[config.mk]
export PLATFORM = asap7
export DESIGN_NAME = irq_encoder_8to3_flat
export DESIGN_NICKNAME = d
export VERILOG_FILES = /design/src/rtl/irq_encoder_8to3_pkg.sv /design/src/rtl/irq_encoder_8to3_if.sv /design/src/rtl/irq_encoder_8to3_pri_sel_8.sv /design/src/rtl/irq_encoder_8to3.sv /design/src/flat_wrapper.sv
export SDC_FILE = /design/constraint.sdc
export NUM_CORES = 1
export LEC_CHECK = 0
export ABC_AREA = 1
export BUFFER_PORTS_ARGS = -buffer_cell BUFx2_ASAP7_75t_R
export CAP_MARGIN = 40
export CORE_ASPECT_RATIO = 0.5
export CORE_UTILIZATION = 60
export CORNER = TC
export CTS_CLUSTER_SIZE = 14
export DETAILED_ROUTE_END_ITERATION = 6
export GPL_ROUTABILITY_DRIVEN = 0
export PLACE_DENSITY = 0.83
export SLEW_MARGIN = 20
export SYNTH_ARGS = -nofsm -noshare
export SYNTH_HDL_FRONTEND = slang
export SYNTH_HIERARCHICAL = 1
export SYNTH_MINIMUM_KEEP_SIZE = 0
export SYNTH_SLANG_ARGS = --single-unit
[constraint.sdc]
# times in ps, capacitances in fF
create_clock -name clk -period 790 [get_ports clk]
set_input_delay 237 -clock clk [delete_from_list [all_inputs] [get_ports clk]]
set_output_delay 237 -clock clk [all_outputs]
set_load 2 [all_outputs]
[src/rtl/irq_encoder_8to3_pkg.sv]
// Shared widths, FSM state type and helpers for the 8-to-3 interrupt encoder.
package irq_enc_pkg;

    localparam int unsigned N_LINES = 8;
    localparam int unsigned IDX_W   = 3;

    typedef enum logic {
        IDLE  = 1'b0,
        GRANT = 1'b1
    } state_t;

    function automatic logic [N_LINES-1:0] onehot(input logic [IDX_W-1:0] idx);
        return N_LINES'(1) << idx;
    endfunction

endpackage

[src/rtl/irq_encoder_8to3_if.sv]
// Request/grant bundle between the interrupt sources/consumer and the encoder.
interface irq_encoder_8to3_if;
    import irq_enc_pkg::*;

    logic               en;
    logic [N_LINES-1:0] in;
    logic               ack;
    logic [IDX_W-1:0]   y;
    logic               valid;
    logic [N_LINES-1:0] pending;
    logic               overrun;

    modport master (output en, in, ack, input y, valid, pending, overrun);
    modport slave  (input en, in, ack, output y, valid, pending, overrun);

endinterface

[src/rtl/irq_encoder_8to3_pri_sel_8.sv]
// Combinational index selector. Macro IRQ_ENC_ROUND_ROBIN_EN: ascending search from start+1
// with wrap; otherwise descending search from start (start=7 gives highest-index-wins).
module pri_sel_8
    import irq_enc_pkg::*;
(
    input  logic [N_LINES-1:0] vec,
    input  logic [IDX_W-1:0]   start,
    output logic [IDX_W-1:0]   idx,
    output logic               found
);

    logic [IDX_W-1:0] cand;

    // First hit in search order wins; index arithmetic wraps mod 8 naturally.
    always_comb begin
        idx   = '0;
        found = 1'b0;
        cand  = '0;
        for (int unsigned k = 0; k < N_LINES; k++) begin
`ifdef IRQ_ENC_ROUND_ROBIN_EN
            cand = start + IDX_W'(k + 1);
`else
            cand = start - IDX_W'(k);
`endif
            if (!found && vec[cand]) begin
                idx   = cand;
                found = 1'b1;
            end
        end
    end

endmodule

[src/rtl/irq_encoder_8to3.sv]
// 8-line interrupt encoder with pending register, grant/ack handshake and overrun flag.
// Optional round-robin selection via macro IRQ_ENC_ROUND_ROBIN_EN (default: fixed, bit 7 first).
module irq_encoder_8to3
    import irq_enc_pkg::*;
(
    input  logic               clk,
    input  logic               rst_n,
    irq_encoder_8to3_if.slave  bus
);

    state_t             state;
    state_t             state_nxt;
    logic               ack_ok;
    logic [N_LINES-1:0] set_c;
    logic [N_LINES-1:0] clr_c;
    logic [N_LINES-1:0] pend_nxt;
    logic               ovr_nxt;
    logic [N_LINES-1:0] sel_vec;
    logic [IDX_W-1:0]   start_c;
    logic [IDX_W-1:0]   sel_idx;
    logic               sel_found;
    logic [IDX_W-1:0]   y_nxt;
    logic               valid_nxt;

    assign ack_ok   = (state == GRANT) && bus.ack;
    assign set_c    = bus.en ? bus.in : '0;
    assign clr_c    = ack_ok ? onehot(bus.y) : '0;
    assign pend_nxt = (bus.pending & ~clr_c) | set_c;
    assign ovr_nxt  = |(set_c & bus.pending & ~clr_c);

    // IDLE grants from the registered vector; an ack regrants from the post-update vector.
    assign sel_vec  = (state == GRANT) ? pend_nxt : bus.pending;

`ifdef IRQ_ENC_ROUND_ROBIN_EN
    logic [IDX_W-1:0] ptr;

    // Pointer follows the last accepted index; the search uses its updated value.
    assign start_c = ack_ok ? bus.y : ptr;

    always_ff @(posedge clk) begin
        if (!rst_n) begin
            ptr <= IDX_W'(N_LINES - 1);
        end else if (ack_ok) begin
            ptr <= bus.y;
        end
    end
`else
    assign start_c = IDX_W'(N_LINES - 1);
`endif

    pri_sel_8 u_sel (
        .vec   (sel_vec),
        .start (start_c),
        .idx   (sel_idx),
        .found (sel_found)
    );

    // Next-state and next-output decode.
    always_comb begin
        state_nxt = state;
        y_nxt     = bus.y;
        valid_nxt = bus.valid;
        case (state)
            IDLE: begin
                if (sel_found) begin
                    state_nxt = GRANT;
                    y_nxt     = sel_idx;
                    valid_nxt = 1'b1;
                end
            end
            GRANT: begin
                if (bus.ack) begin
                    if (sel_found) begin
                        y_nxt = sel_idx;
                    end else begin
                        state_nxt = IDLE;
                        y_nxt     = '0;
                        valid_nxt = 1'b0;
                    end
                end
            end
        endcase
    end

    always_ff @(posedge clk) begin
        if (!rst_n) begin
            state       <= IDLE;
            bus.y       <= '0;
            bus.valid   <= 1'b0;
            bus.pending <= '0;
            bus.overrun <= 1'b0;
        end else begin
            state       <= state_nxt;
            bus.y       <= y_nxt;
            bus.valid   <= valid_nxt;
            bus.pending <= pend_nxt;
            bus.overrun <= ovr_nxt;
        end
    end

endmodule

[src/flat_wrapper.sv]
// flat-port wrapper written by rule: the top's interface ports become plain ports
module irq_encoder_8to3_flat import irq_enc_pkg::*;
  (clk, rst_n, bus_en, bus_in, bus_ack, bus_y, bus_valid, bus_pending, bus_overrun);
  irq_encoder_8to3_if bus_i ();
  input  logic clk;
  input  logic rst_n;
  input wire logic [$bits(bus_i.en)-1:0] bus_en;
  input wire logic [$bits(bus_i.in)-1:0] bus_in;
  input wire logic [$bits(bus_i.ack)-1:0] bus_ack;
  output wire logic [$bits(bus_i.y)-1:0] bus_y;
  output wire logic [$bits(bus_i.valid)-1:0] bus_valid;
  output wire logic [$bits(bus_i.pending)-1:0] bus_pending;
  output wire logic [$bits(bus_i.overrun)-1:0] bus_overrun;
  assign bus_i.en = bus_en;
  assign bus_i.in = bus_in;
  assign bus_i.ack = bus_ack;
  assign bus_y = bus_i.y;
  assign bus_valid = bus_i.valid;
  assign bus_pending = bus_i.pending;
  assign bus_overrun = bus_i.overrun;
  irq_encoder_8to3 u_core (.clk(clk), .rst_n(rst_n), .bus(bus_i));
endmodule
After elaboration in Yosys (flattened, before gate mapping)
Cells that the tools add are included.
{ "totals": {"register_bits": 14, "input_bits": 12, "out_inout_bits": 13, "elab_cells": 63} }
{ "classes": {"n_eq_ne": 3, "n_shift": 1, "mux": 30, "n_bitwise": 6, "reduce_logical": 18} }
{ "op_table": {"columns": ["op", "n"], "rows": [
  ["$mux W3", 11],
  ["$and A8 B8 Y8", 3],
  ["$mux W8", 3],
  ["$mux W1", 13],
  ["$logic_and A1 B1 Y1", 8],
  ["$not A8 Y8", 1],
  ["$or A8 B8 Y8", 1],
  ["$reduce_or A8 Y1", 1],
  ["$shl A1 B3 Y8 const A", 1],
  ["$logic_not A1 Y1", 7],
  ["$pmux W3 S2", 1],
  ["$ne A2 B2 Y1 const B", 2],
  ["$pmux W1 S2", 2],
  ["$reduce_and A3 Y1", 1],
  ["$ne A2 B1 Y1 const B", 1],
  ["$reduce_and A2 Y1", 1],
  ["$not A1 Y1", 1]
]} }

Logic depth before layout (Yosys ltp)
Gate-level depths: netlist of run 1.
{ "depth": {"ltp_word": 31, "depth_mapped": 22} }

Cells and area by module
The synthesis of run 1 kept the hierarchy.
{ "by_module_without_submodules": {"columns": ["mod", "n_inst", "cells_each", "area_each_um2", "seq_area_each_um2"], "rows": [
  ["pri_sel_8", 1, 143, 15.601, 0.000],
  ["irq_encoder_8to3", 1, 127, 14.449, 4.082]
]} }

Worst setup path after synthesis of run 1
OpenSTA, ideal clock, no wires.
{ "synth_timing": {"kind": "input port to flip-flop", "start": "in bus_en", "end": "reg, netlist name u_core/bus.y[2]", "setup_time_ps": 16.7, "arrival_time_ps": 626.9, "t_required_ps": 773.3, "path_slack_ps": 146.4, "cell_stages": 18, "cell_sequence": "BUFx2 -> NAND2x1 -> OA21x2 -> AOI21x1 -> NOR2x1 -> NOR2x1 -> NAND2x1 -> NAND2x1 -> AND2x4 -> INVx4 -> OAI21x1 -> NOR3x2 -> NAND2x2 -> OR3x1 -> NAND2x1 -> OA21x2 -> AO21x1 -> AND2x2"} }
{ "synth_via": {"elab_cells_between_ends": 39} }
{ "synth_lines": {"columns": ["item", "line", "text"], "rows": [
  ["from (decl)", "flat_wrapper.sv:7", "input wire logic [$bits(bus_i.en)-1:0] bus_en;"],
  ["$mux W8 (*)", "irq_encoder_8to3.sv:26", "assign set_c = bus.en ? bus.in : '0;"],
  ["$or A8 B8 Y8 (*)", "irq_encoder_8to3.sv:28", "assign pend_nxt = (bus.pending & ~clr_c) | set_c;"],
  ["$mux W8 (*)", "irq_encoder_8to3.sv:32", "assign sel_vec = (state == GRANT) ? pend_nxt : bus.pending;"],
  ["named net u_core.sel_vec[4]", "irq_encoder_8to3.sv:18", "logic [N_LINES-1:0] sel_vec;"],
  ["$logic_and A1 B1 Y1 (*)", "irq_encoder_8to3_pri_sel_8.sv:25", "if (!found && vec[cand]) begin"],
  ["$mux W1 (*)", "irq_encoder_8to3_pri_sel_8.sv:25", null],
  ["$logic_not A1 Y1", "irq_encoder_8to3_pri_sel_8.sv:25", null],
  ["$logic_and A1 B1 Y1", "irq_encoder_8to3_pri_sel_8.sv:25", null],
  ["(+6 left out)", null, null],
  ["$mux W1 (*)", "irq_encoder_8to3_pri_sel_8.sv:25", null],
  ["$logic_not A1 Y1", "irq_encoder_8to3_pri_sel_8.sv:25", null],
  ["$logic_and A1 B1 Y1", "irq_encoder_8to3_pri_sel_8.sv:25", null],
  ["$mux W1 (*)", "irq_encoder_8to3_pri_sel_8.sv:25", null],
  ["named net u_core.sel_found", "irq_encoder_8to3.sv:21", "logic sel_found;"],
  ["$mux W3", "irq_encoder_8to3.sv:73", "if (sel_found) begin"],
  ["$mux W3", "irq_encoder_8to3.sv:72", "if (bus.ack) begin"],
  ["$pmux W3 S2", "irq_encoder_8to3.sv:63", "case (state)"]
]} }
The timed path passes the listed nets; every way through them passes the cells marked *. The select of a mux whose other input is x is not followed.
A chain may end at the register's enable or synchronous reset.

Worst setup path after layout of run 1
{ "layout_timing": {"start": "in bus_ack", "end": "reg, netlist name u_core/bus.y[0]"} }
{ "layout_via": {"elab_cells_between_ends": 43} }
{ "layout_lines": {"columns": ["item", "line", "text"], "rows": [
  ["from (decl)", "flat_wrapper.sv:9", "input wire logic [$bits(bus_i.ack)-1:0] bus_ack;"],
  ["$logic_and A1 B1 Y1 (*)", "irq_encoder_8to3.sv:25", "assign ack_ok = (state == GRANT) && bus.ack;"],
  ["$mux W8 (*)", "irq_encoder_8to3.sv:27", "assign clr_c = ack_ok ? onehot(bus.y) : '0;"],
  ["$not A8 Y8 (*)", "irq_encoder_8to3.sv:28", null],
  ["$and A8 B8 Y8 (*)", "irq_encoder_8to3.sv:28", null],
  ["$or A8 B8 Y8 (*)", "irq_encoder_8to3.sv:28", null],
  ["$mux W8 (*)", "irq_encoder_8to3.sv:32", null],
  ["named net u_core.sel_vec[4]", "irq_encoder_8to3.sv:18", null],
  ["$logic_and A1 B1 Y1 (*)", "irq_encoder_8to3_pri_sel_8.sv:25", null],
  ["(+9 left out)", null, null],
  ["$mux W1", "irq_encoder_8to3_pri_sel_8.sv:25", null],
  ["$logic_not A1 Y1", "irq_encoder_8to3_pri_sel_8.sv:25", null],
  ["$logic_and A1 B1 Y1", "irq_encoder_8to3_pri_sel_8.sv:25", null],
  ["$mux W3 (*)", "irq_encoder_8to3_pri_sel_8.sv:25", null],
  ["named net u_core.sel_idx[0]", "irq_encoder_8to3.sv:20", "logic [IDX_W-1:0] sel_idx;"],
  ["$mux W3", "irq_encoder_8to3.sv:73", null],
  ["$mux W3", "irq_encoder_8to3.sv:72", null],
  ["$pmux W3 S2 (*)", "irq_encoder_8to3.sv:63", null]
]} }
Marked as above.

==> impl_metrics.yaml, run 1 <==
yosys:
  ys_warn_count: 34
  synth_top_cell_area_share_pct: 17.5
  synth.most_common_cell: "NOR2x1"
  synth_cells: 270
  ys_seq_area_share_pct: 13.6
  synth-seq-cells: 14
  synthArstFlopShare_pct: 0
  yosys-top-cells-area: "NOR2x1, DFFHQNx1, NAND2x1, OAI21x1, AOI21x1"
  ys.flop_type: "DFFHQNx1"
  synth.distinct_cells: 29
  synth_commonest_cells: "NOR2x1, NAND2x1, OAI21x1, AOI21x1, INVx1"
  syn_avg_cell_area_um2: 0.111
  yosys.area.top_type: "NOR2x1"
  synthesis.area_um2: 30.0
sta:
  max_slew_margin_pct: 63.0
  max_slew.worst_pin.slew_ps: 118
  fin_hold_ws_ps: 67.9
  setup_tns_ps: 0
  fin_skew_ps: 3.23
  finalWorstPathRequiredPeriod_ps: 650
  drv_slew: 0
  finalSetupViolCount: 0
  fmax_mhz: 1540
  fin_crit_sh_pct: 82.2
  rsz0062_at_grt: "no"
  hold_viol_final: 0
cts:
  htree_levels: 1
  cts_tree: "done"
  clk_latency_ps: 42
  holdBufCountCts: 0
  cts_buffer_depth: 2
  cts.sink_count: 14
  path_clk_slew_ps: 24
  post_cts_resized: 0
  numCtsBuffers: 3
  clockRootBuffer: "BUFx2"
  cts_setup_buffers: 0
drt:
  route.detailed.drc: 0
  vias: 2167
  wirelength_um: 522
  drtAntennaViolNets: 0
  drt-m2-wl_um: 213
  drt_iter0_drc: 9
  vias_per_cell: 6.51
  dr_wl_m4_um: 42
  wl_per_cell_um: 1.57
  wl_m3_um: 255
  first_pass_iters: 2
die:
  die-area_um2: 84.1
  rows: 18
  die_y_um: 7.00
  io_pins: 25
  die_x_um: 12.0
  fp.coreArea_um2: 48.3
  start_util_pct: 62.2
critical_path:
  cp_top_family: "simple AND/OR/NAND/NOR gates"
  r2r_cells: 20
  timing.rr.end: "u_core/bus.y[0]"
  cp_slowest_cell: "NOR3x2"
  path_class: "in2reg"
  cp_cell_sequence: "BUFx2, NAND3x2, NOR2x1, OA21x2, AOI21x1, NOR2x1, NOR2x1, NAND2x1, NAND2x1, AND2x4, INVx4, OAI21x1, NOR3x2, NAND3x1, NOR2x1, NOR2x1, NAND2x2, OA211x2, AO21x1, AND2x2"
  cp-start-kind: "primary input"
  r2r_slack_ps: 213
  r2r-start: "u_core/state"
  critPathBufInv: 2
  cp_common_cell: "NOR2x1"
  crit_fanout: 8
  end_kind: "flip-flop"
  required_ps: 828
  cp.arrival_ps: 688
  max_stage_delay_ps: 40
placement:
  post-dp-hpwl_um: 448
  port_buffers: 24
  placed_cell_area_um2: 31.9
grt:
  overflow: 0
  grt_first_pass_wirelength_um: 914
  grt.total_usage_pct: 7.91
  grt_start_max_net_pins: 16
  first_global_vias: 2109
power:
  seq_power_share_pct: 26.3
  vdd_drop_max_mv: 1.03
  leakage_uw: 0.0242
  cell_internal_pwr_uw: 51.4
  powerDensity_mw_per_mm2: 3150
  finalPower_uw: 101
  switching_share_pct: 49.2
  p_clk_share_pct: 10.3
  p_comb_share_pct: 63.4
  p_switching_uw: 49.9
finish:
  drive_above_1_share_pct: 26.9
  layout.nets: 311
  area_growth_syn_to_layout_pct: 6.99
  fin_area_um2: 32.1
  antenna_cells: 0
run_status:
  status: "completed"
min_path:
  hold_path_end: "u_core/bus.valid"
  hold_depth: 2
  min_path_type: "reg2reg"
  hold_path.startpoint: "u_core/bus.valid"
run:
  cap_violations: 0
worst min-delay path, stage by stage, from the launching register on:
cell	delay, ps
DFFHQNx1	56
NAND2x1	10
AND3x1	17
cells by family after synthesis:
family	Yosys count	synth area share, %
AO/OA/AOI/OAI	68	25.3
AND/OR/NAND/NOR	148	49.2
other	1	0.146
buffers and inverters	33	8.59
flip-flops	14	13.6
XOR/XNOR	6	3.20
sequential cells by signal, indices dropped and copies added, names as in the netlist:
name / count
u_core/state: 1
u_core/bus.valid: 1
u_core/bus.pending: 8
u_core/bus.y: 3
u_core/bus.overrun: 1
layout by cell type, fill, tap and decap left out:
cell	instances
OAI21x1	24
AOI21x1	22
DFFHQNx1	14
XNOR2x2	1
AND2x2	17
NAND3x2	2
INVx2	4
AOI211x1	1
BUFx2	27
AND2x4	1
NOR2x1	60
NOR3x1	1
OA211x2	3
AO21x1	8
INVx1	19
XOR2x2	5
INVx6	1
NAND2x2	5
NAND2x1	46
NOR2x2	1
NAND3x1	10
NOR3x2	1
INVx4	2
OA21x2	10
OR3x1	2
AND3x1	2
TIEHIx1	8
per-stage QoR:
step / setup slack, ps / instances / util [%]
detailed placement: 98.4 / 330 / 66.1
global route: 126 / 333 / 66.6
finish: 140 / 333 / 66.6
global placement: 108 / 330 / 66.1
CTS: 142 / 333 / 66.6
floorplan: 146 / 277 / -
per-layer routing:
layer | part of all wire (%) | global-route usage [%]
M4 | 8.0 | 1.72
M2 | 41 | 18.1
M5 | 2.1 | 1.48
M3 | 49 | 16.8
M6 | 0 | 0
M7 | 0 | 0
layout make-up:
type / instances / area [um^2]
Multi-Input combinational cell: 222 / 23.3
Fill cell: 263 / 16.1
Sequential cell: 14 / 4.08
Timing Repair Buffer: 24 / 1.75
Inverter: 26 / 1.36
Tap cell: 36 / 1.05
Tie cell: 8 / 0.350
Clock buffer: 3 / 0.219
worst max path at each step:
stage / startpoint / end / slack, ps / cells after the start
final: bus_ack / u_core/bus.y[0] / 140 / 20
after global routing: bus_ack / u_core/bus.y[0] / 126 / 20
after CTS: bus_ack / u_core/bus.y[0] / 142 / 20
after detailed placement: bus_ack / u_core/bus.y[0] / 98 / 20
after global placement: bus_ack / u_core/bus.y[0] / 108 / 20
after floorplan: bus_en / u_core/bus.y[2] / 146 / 18
power by group through the flow:
stage	sequential [uW]	combinational (uW)	clock (uW)
4_1_cts	26.7	63.4	10.5
2_1_floorplan	26.9	58.2	0
6_report	26.6	64.2	10.4
3_5_place_dp	27.5	63.2	0
3_3_place_gp	27.5	62.6	0
5_1_grt	26.9	67.3	11.1
Power figures use the tool's default switching activity.
==> inputs of run 2 (changes only) <==
Clock period 790 ps to 670 ps, I/O delays scaled along.
==> run 2 against run 1 <==
  * Sequential power grew 18%
  * Final cell count grew 0.30%
  * Routed wire length grew 2.7%
  * Critical endpoint unchanged
  * Die area is the same
  * Global-route usage grew 0.29 points
  * Cell area grew 0.27%
  * Non-clock buffer count grew 1
  * Critical path depth is the same
==> impl_metrics.yaml, run 2 (synthesized netlist as in run 1, its figures left out) <==
cts:
  cts_tree: "done"
  holdBufCountCts: 0
  clockRootBuffer: "BUFx2"
  path_clk_slew_ps: 24
  cts.sink_count: 14
  htree_levels: 1
  numCtsBuffers: 3
  post_cts_resized: 0
  cts_buffer_depth: 2
  clk_latency_ps: 42
  cts_setup_buffers: 0
critical_path:
  crit_fanout: 8
  cp-start-kind: "primary input"
  cp_cell_sequence: "BUFx2, NAND3x2, NOR2x1, OA21x2, AOI21x1, NOR2x1, NOR2x1, NAND2x1, NAND2x1, AND2x4, INVx4, OAI21x1, NOR3x2, NAND3x1, NOR2x1, NOR2x1, NAND2x2, OA211x2, AO21x1, AND2x2"
  end_kind: "flip-flop"
  required_ps: 709
  max_stage_delay_ps: 39
  path_class: "in2reg"
  cp.arrival_ps: 652
  cp_common_cell: "NOR2x1"
  r2r-start: "u_core/state"
  cp_slowest_cell: "NOR3x2"
  crit_start: "bus_ack"
sta:
  max_slew.worst_pin.slew_ps: 119
  setup_tns_ps: 0
  worst_slack_ps: 57.2
  drv_slew: 0
  hold_viol_final: 0
  fin_skew_ps: 2.97
  rsz0062_at_grt: "no"
  fin_crit_sh_pct: 91.5
  finalWorstPathRequiredPeriod_ps: 613
  fin_hold_ws_ps: 67.1
  finalSetupViolCount: 0
  fmax_mhz: 1630
  max_slew_margin_pct: 62.7
drt:
  first_pass_iters: 4
  route.detailed.drc: 0
  vias: 2204
  wl_per_cell_um: 1.60
  wirelength_um: 536
  drt_iter0_drc: 40
  drtAntennaViolNets: 0
  vias_per_cell: 6.60
grt:
  overflow: 0
  grt_start_max_net_pins: 16
  first_global_vias: 2141
  grt.total_usage_pct: 8.21
  grt_first_pass_wirelength_um: 938
finish:
  layout.nets: 312
  area_growth_syn_to_layout_pct: 7.28
  antenna_cells: 0
  biggestRegsByFlops: "u_core/bus.pending: 8 flops, u_core/bus.y: 3 flops"
  fin_cells: 334
  drive_above_1_share_pct: 27.2
  filler_cell_count: 288
  final_cell_mix: "NOR2x1, NAND2x1, BUFx2"
  largest_register_ff_count: 8
  top_register: "u_core/bus.pending"
  final_common_cell: "NOR2x1"
power:
  vdd_drop_max_mv: 1.24
  leakage_uw: 0.0243
  finalPower_uw: 120
  powerDensity_mw_per_mm2: 3720
die:
  die_y_um: 7.00
  start_util_pct: 62.2
  rows: 18
  die_x_um: 12.0
  die-area_um2: 84.1
  io_pins: 25
  fp.coreArea_um2: 48.3
placement:
  pre_cts_slack_ps: 15.3
  port_buffers: 24
  post-dp-hpwl_um: 452
  dp_cells: 331
min_path:
  hold_path.startpoint: "u_core/bus.valid"
  min_path_type: "reg2reg"
run:
  cap_violations: 0
run_status:
  status: "completed"
## run 2: changes by cell type in the layout (fill, tap and decap cells not counted), sizes merged
cell | previous run | this run
BUF | 27 | 28
## run 2: final timing paths
| check | endpoint | depth (start not counted) | slack, ps |
|---|---|---|---|
| max reg2reg | u_core/bus.y[0] | 20 | 92 |
| max | u_core/bus.y[0] | 20 | 57 |
| min | u_core/bus.valid | 2 | 67 |
| min reg2reg | u_core/bus.valid | 2 | 67 |
## run 2: report_power, final
| part | internal, uW | switching, uW | leakage (uW) |
|---|---|---|---|
| registers | 28.1 | 3.37 | 0.00317 |
| logic | 28.0 | 48.0 | 0.0209 |
| clock network | 4.65 | 7.73 | 0.000205 |
## run 2: worst max-delay path, delay by kind of cell
kind	cells	cell delay, ps
AO/OA/AOI/OAI	5	128
buffers and inverters	2	33
AND/OR/NAND/NOR	13	285
## run 2: layout make-up
class	count	area (um^2)	area share (%)
Multi-Input combinational cell	222	23.3	72.4
Sequential cell	14	4.08	12.7
Timing Repair Buffer	25	1.84	5.70
Inverter	26	1.36	4.21
Tap cell	36	1.05	3.26
Tie cell	8	0.350	1.09
Clock buffer	3	0.219	0.678
## run 2: metrics by stage
stage	instance area (um^2)	util, %
4_1_cts	32.2	66.8
3_3_place_gp	32.0	66.3
6_report	32.2	66.8
5_1_grt	32.2	66.8
3_5_place_dp	32.0	66.3
2_1_floorplan	30.4	-
## run 2: layer usage
| metal | global-route usage, % | wire, um | vias to the layer above |
|---|---|---|---|
| M1 | - | - | 911 |
| M2 | 18.6 | 214 | 1182 |
| M3 | 17.9 | 270 | 93 |
| M4 | 1.63 | 42 | 18 |
| M5 | 1.27 | 8 | 0 |
| M6 | 0 | 0 | 0 |
| M7 | 0 | 0 | - |
==> inputs of run 3 (changes only) <==
Settings changed: ABC_AREA 1 to 0, CORE_UTILIZATION 60 to 54, CTS_BUF_LIST set to BUFx8_ASAP7_75t_R, PLACE_DENSITY 0.83 to 0.8.
Clock period 670 ps to 510 ps, I/O delays scaled along.
==> run 3 against run 2 <==
  * The flow now finishes with violations (setup timing)
  * Utilization up 3.0 points
  * Flip-flop and latch count unchanged
  * Sequential power up 30%
  * Die area down 5.8%
  * Critical endpoint is now u_core/bus.y[1]
  * Largest power group unchanged
==> impl_metrics.yaml, run 3 <==
die:
  io_pins: 25
  start_util_pct: 57.0
  rows: 17
  die_y_um: 6.81
  die-area_um2: 79.2
  fp.coreArea_um2: 43.9
  die_x_um: 11.6
placement:
  pre_cts_slack_ps: -87.0
  port_buffers: 24
  post-dp-hpwl_um: 420
drt:
  vias: 2331
  wirelength_um: 567
  wl_per_cell_um: 1.82
  drtAntennaViolNets: 0
  route.detailed.drc: 0
  vias_per_cell: 7.50
  first_pass_iters: 4
  drt_iter0_drc: 40
sta:
  max_slew.worst_pin.slew_ps: 63.2
  fin_crit_sh_pct: 103
  drv_slew: 0
  fin_skew_ps: 1.66
  fmax_mhz: 1910
  max_slew_margin_pct: 80.2
  worst_slack_ps: -13.6
  hold_viol_final: 0
  rsz0062_at_grt: "yes"
  setup_tns_ps: -34.5
  finalWorstPathRequiredPeriod_ps: 524
  finalSetupViolCount: 4
critical_path:
  path_class: "in2reg"
  cp_slowest_cell: "OR5x1"
  cp.arrival_ps: 556
  cp_common_cell: "AO32x1"
  r2r-start: "u_core/state"
  timing.rr.end: "u_core/bus.y[1]"
  cp-start-kind: "primary input"
  cp_cell_sequence: "BUFx12f, INVx8, OR5x1, AO22x2, OA21x2, AND2x4, AO21x2, AOI22x1, AND4x2, BUFx3, AND3x1, AO32x1, AO22x1, OR3x2, AO32x1, AO21x1, AND2x2"
  r2r_cells: 15
  crit_start: "bus_ack"
  end_kind: "flip-flop"
  crit_end: "u_core/bus.y[1]"
  required_ps: 543
  max_stage_delay_ps: 42
  crit_fanout: 6
  r2r_slack_ps: 15
cts:
  clockRootBuffer: "BUFx8"
  path_clk_slew_ps: 13
  clk_latency_ps: 44
  cts.sink_count: 14
  cts_tree: "done"
  cts_buffer_depth: 2
  htree_levels: 1
  holdBufCountCts: 0
  numCtsBuffers: 3
grt:
  grt_start_max_net_pins: 29
  grt_first_pass_wirelength_um: 913
  first_global_vias: 2031
  overflow: 0
  grt.total_usage_pct: 9.03
yosys:
  yosys-top-cells-area: "DFFHQNx1, AND2x2, OA21x2, NAND2x1, AO21x1"
  ys.flop_type: "DFFHQNx1"
  synth_top_cell_area_share_pct: 16.3
  syn_avg_cell_area_um2: 0.113
  synthesis.area_um2: 25.0
  ys_seq_area_share_pct: 16.3
  synth.distinct_cells: 37
  synth_commonest_cells: "AND2x2, INVx1, OA21x2, NAND2x1, DFFHQNx1"
  synth-seq-cells: 14
  synthArstFlopShare_pct: 0
  yosys.area.top_type: "DFFHQNx1"
  synth_cells: 222
  ys_warn_count: 34
power:
  powerDensity_mw_per_mm2: 5580
  leakage_uw: 0.0275
  vdd_drop_max_mv: 1.59
  finalPower_uw: 171
finish:
  final_common_cell: "BUFx3"
  antenna_cells: 0
  drive_above_1_share_pct: 52.7
  area_growth_syn_to_layout_pct: 22.3
  largest_register_ff_count: 8
  biggestRegsByFlops: "u_core/bus.pending: 8 flops, u_core/bus.y: 3 flops"
  final_cell_mix: "BUFx3, INVx1, AND2x2"
  layout.nets: 290
  top_register: "u_core/bus.pending"
run_status:
  violations: "setup timing"
  status: "finished, violations left"
min_path:
  min_path_type: "reg2reg"
  hold_path.startpoint: "u_core/bus.valid"
run:
  cap_violations: 0
-- run 3: cells by family after synthesis --
| group | share of synthesized area (%) |
|---|---|
| AO/OA/AOI/OAI | 37.6 |
| AND/OR/NAND/NOR | 29.7 |
| buffers and inverters | 12.3 |
| other | 0.175 |
| XOR/XNOR | 3.85 |
| flip-flops | 16.3 |
-- run 3: layout make-up --
cell class              instances  area (um^2)
flip-flops and latches         14         4.08
clock buffers                   4        0.700
well taps                      34        0.991
fillers                       230         13.3
inverters                      31         1.63
multi-input cells             166         18.0
repair buffers                 59         5.03
tie cells                       3        0.131
-- run 3: power by group --
part / switching (uW) / internal (uW)
sequential: 4.05 / 36.8
combinational: 42.8 / 49.1
clock: 11.5 / 26.5
-- run 3: worst min-delay path by stage --
stage | endpoint | slack, ps | depth (start not counted)
CTS | u_core/bus.valid | 86 | 3
floorplan | u_core/bus.valid | 91 | 3
detailed placement | u_core/bus.valid | 86 | 3
global route | u_core/bus.valid | 88 | 3
global placement | u_core/bus.valid | 86 | 3
finish | u_core/bus.valid | 87 | 3
-- run 3: timing repair --
action                     CTS  global route
hold endpoints to repair     0             0
resized for setup            7             4
setup buffers                4             1
pin swaps                    8             7
setup endpoints to repair    5             4
gates cloned                 1             0
-- run 3: layer usage --
metal | wire length, um | vias to the layer above | global-route usage [%]
M1 | - | 909 | -
M2 | 201 | 1212 | 20.4
M3 | 269 | 195 | 18.4
M4 | 80 | 15 | 2.62
M5 | 16 | 0 | 2.26
M6 | 0 | 0 | 0
M7 | 0 | - | 0
-- run 3: worst max-delay path, delay by kind of cell --
family,cells,cell delay [ps]
AOI/OAI and AO/OA,8,191
and+or+nand+nor,6,166
buffers and inverters,3,42
-- run 3: stage by stage --
step                      cells  hold WS (ps)  utilization (%)  area (um^2)
after floorplan             224          90.9                -         25.2
after global placement      301          86.2             66.1         29.0
after detailed placement    301          85.6             66.1         29.0
after CTS                   310          86.1             69.4         30.4
after global routing        311          87.8             69.7         30.6
final                       311          86.5             69.7         30.6
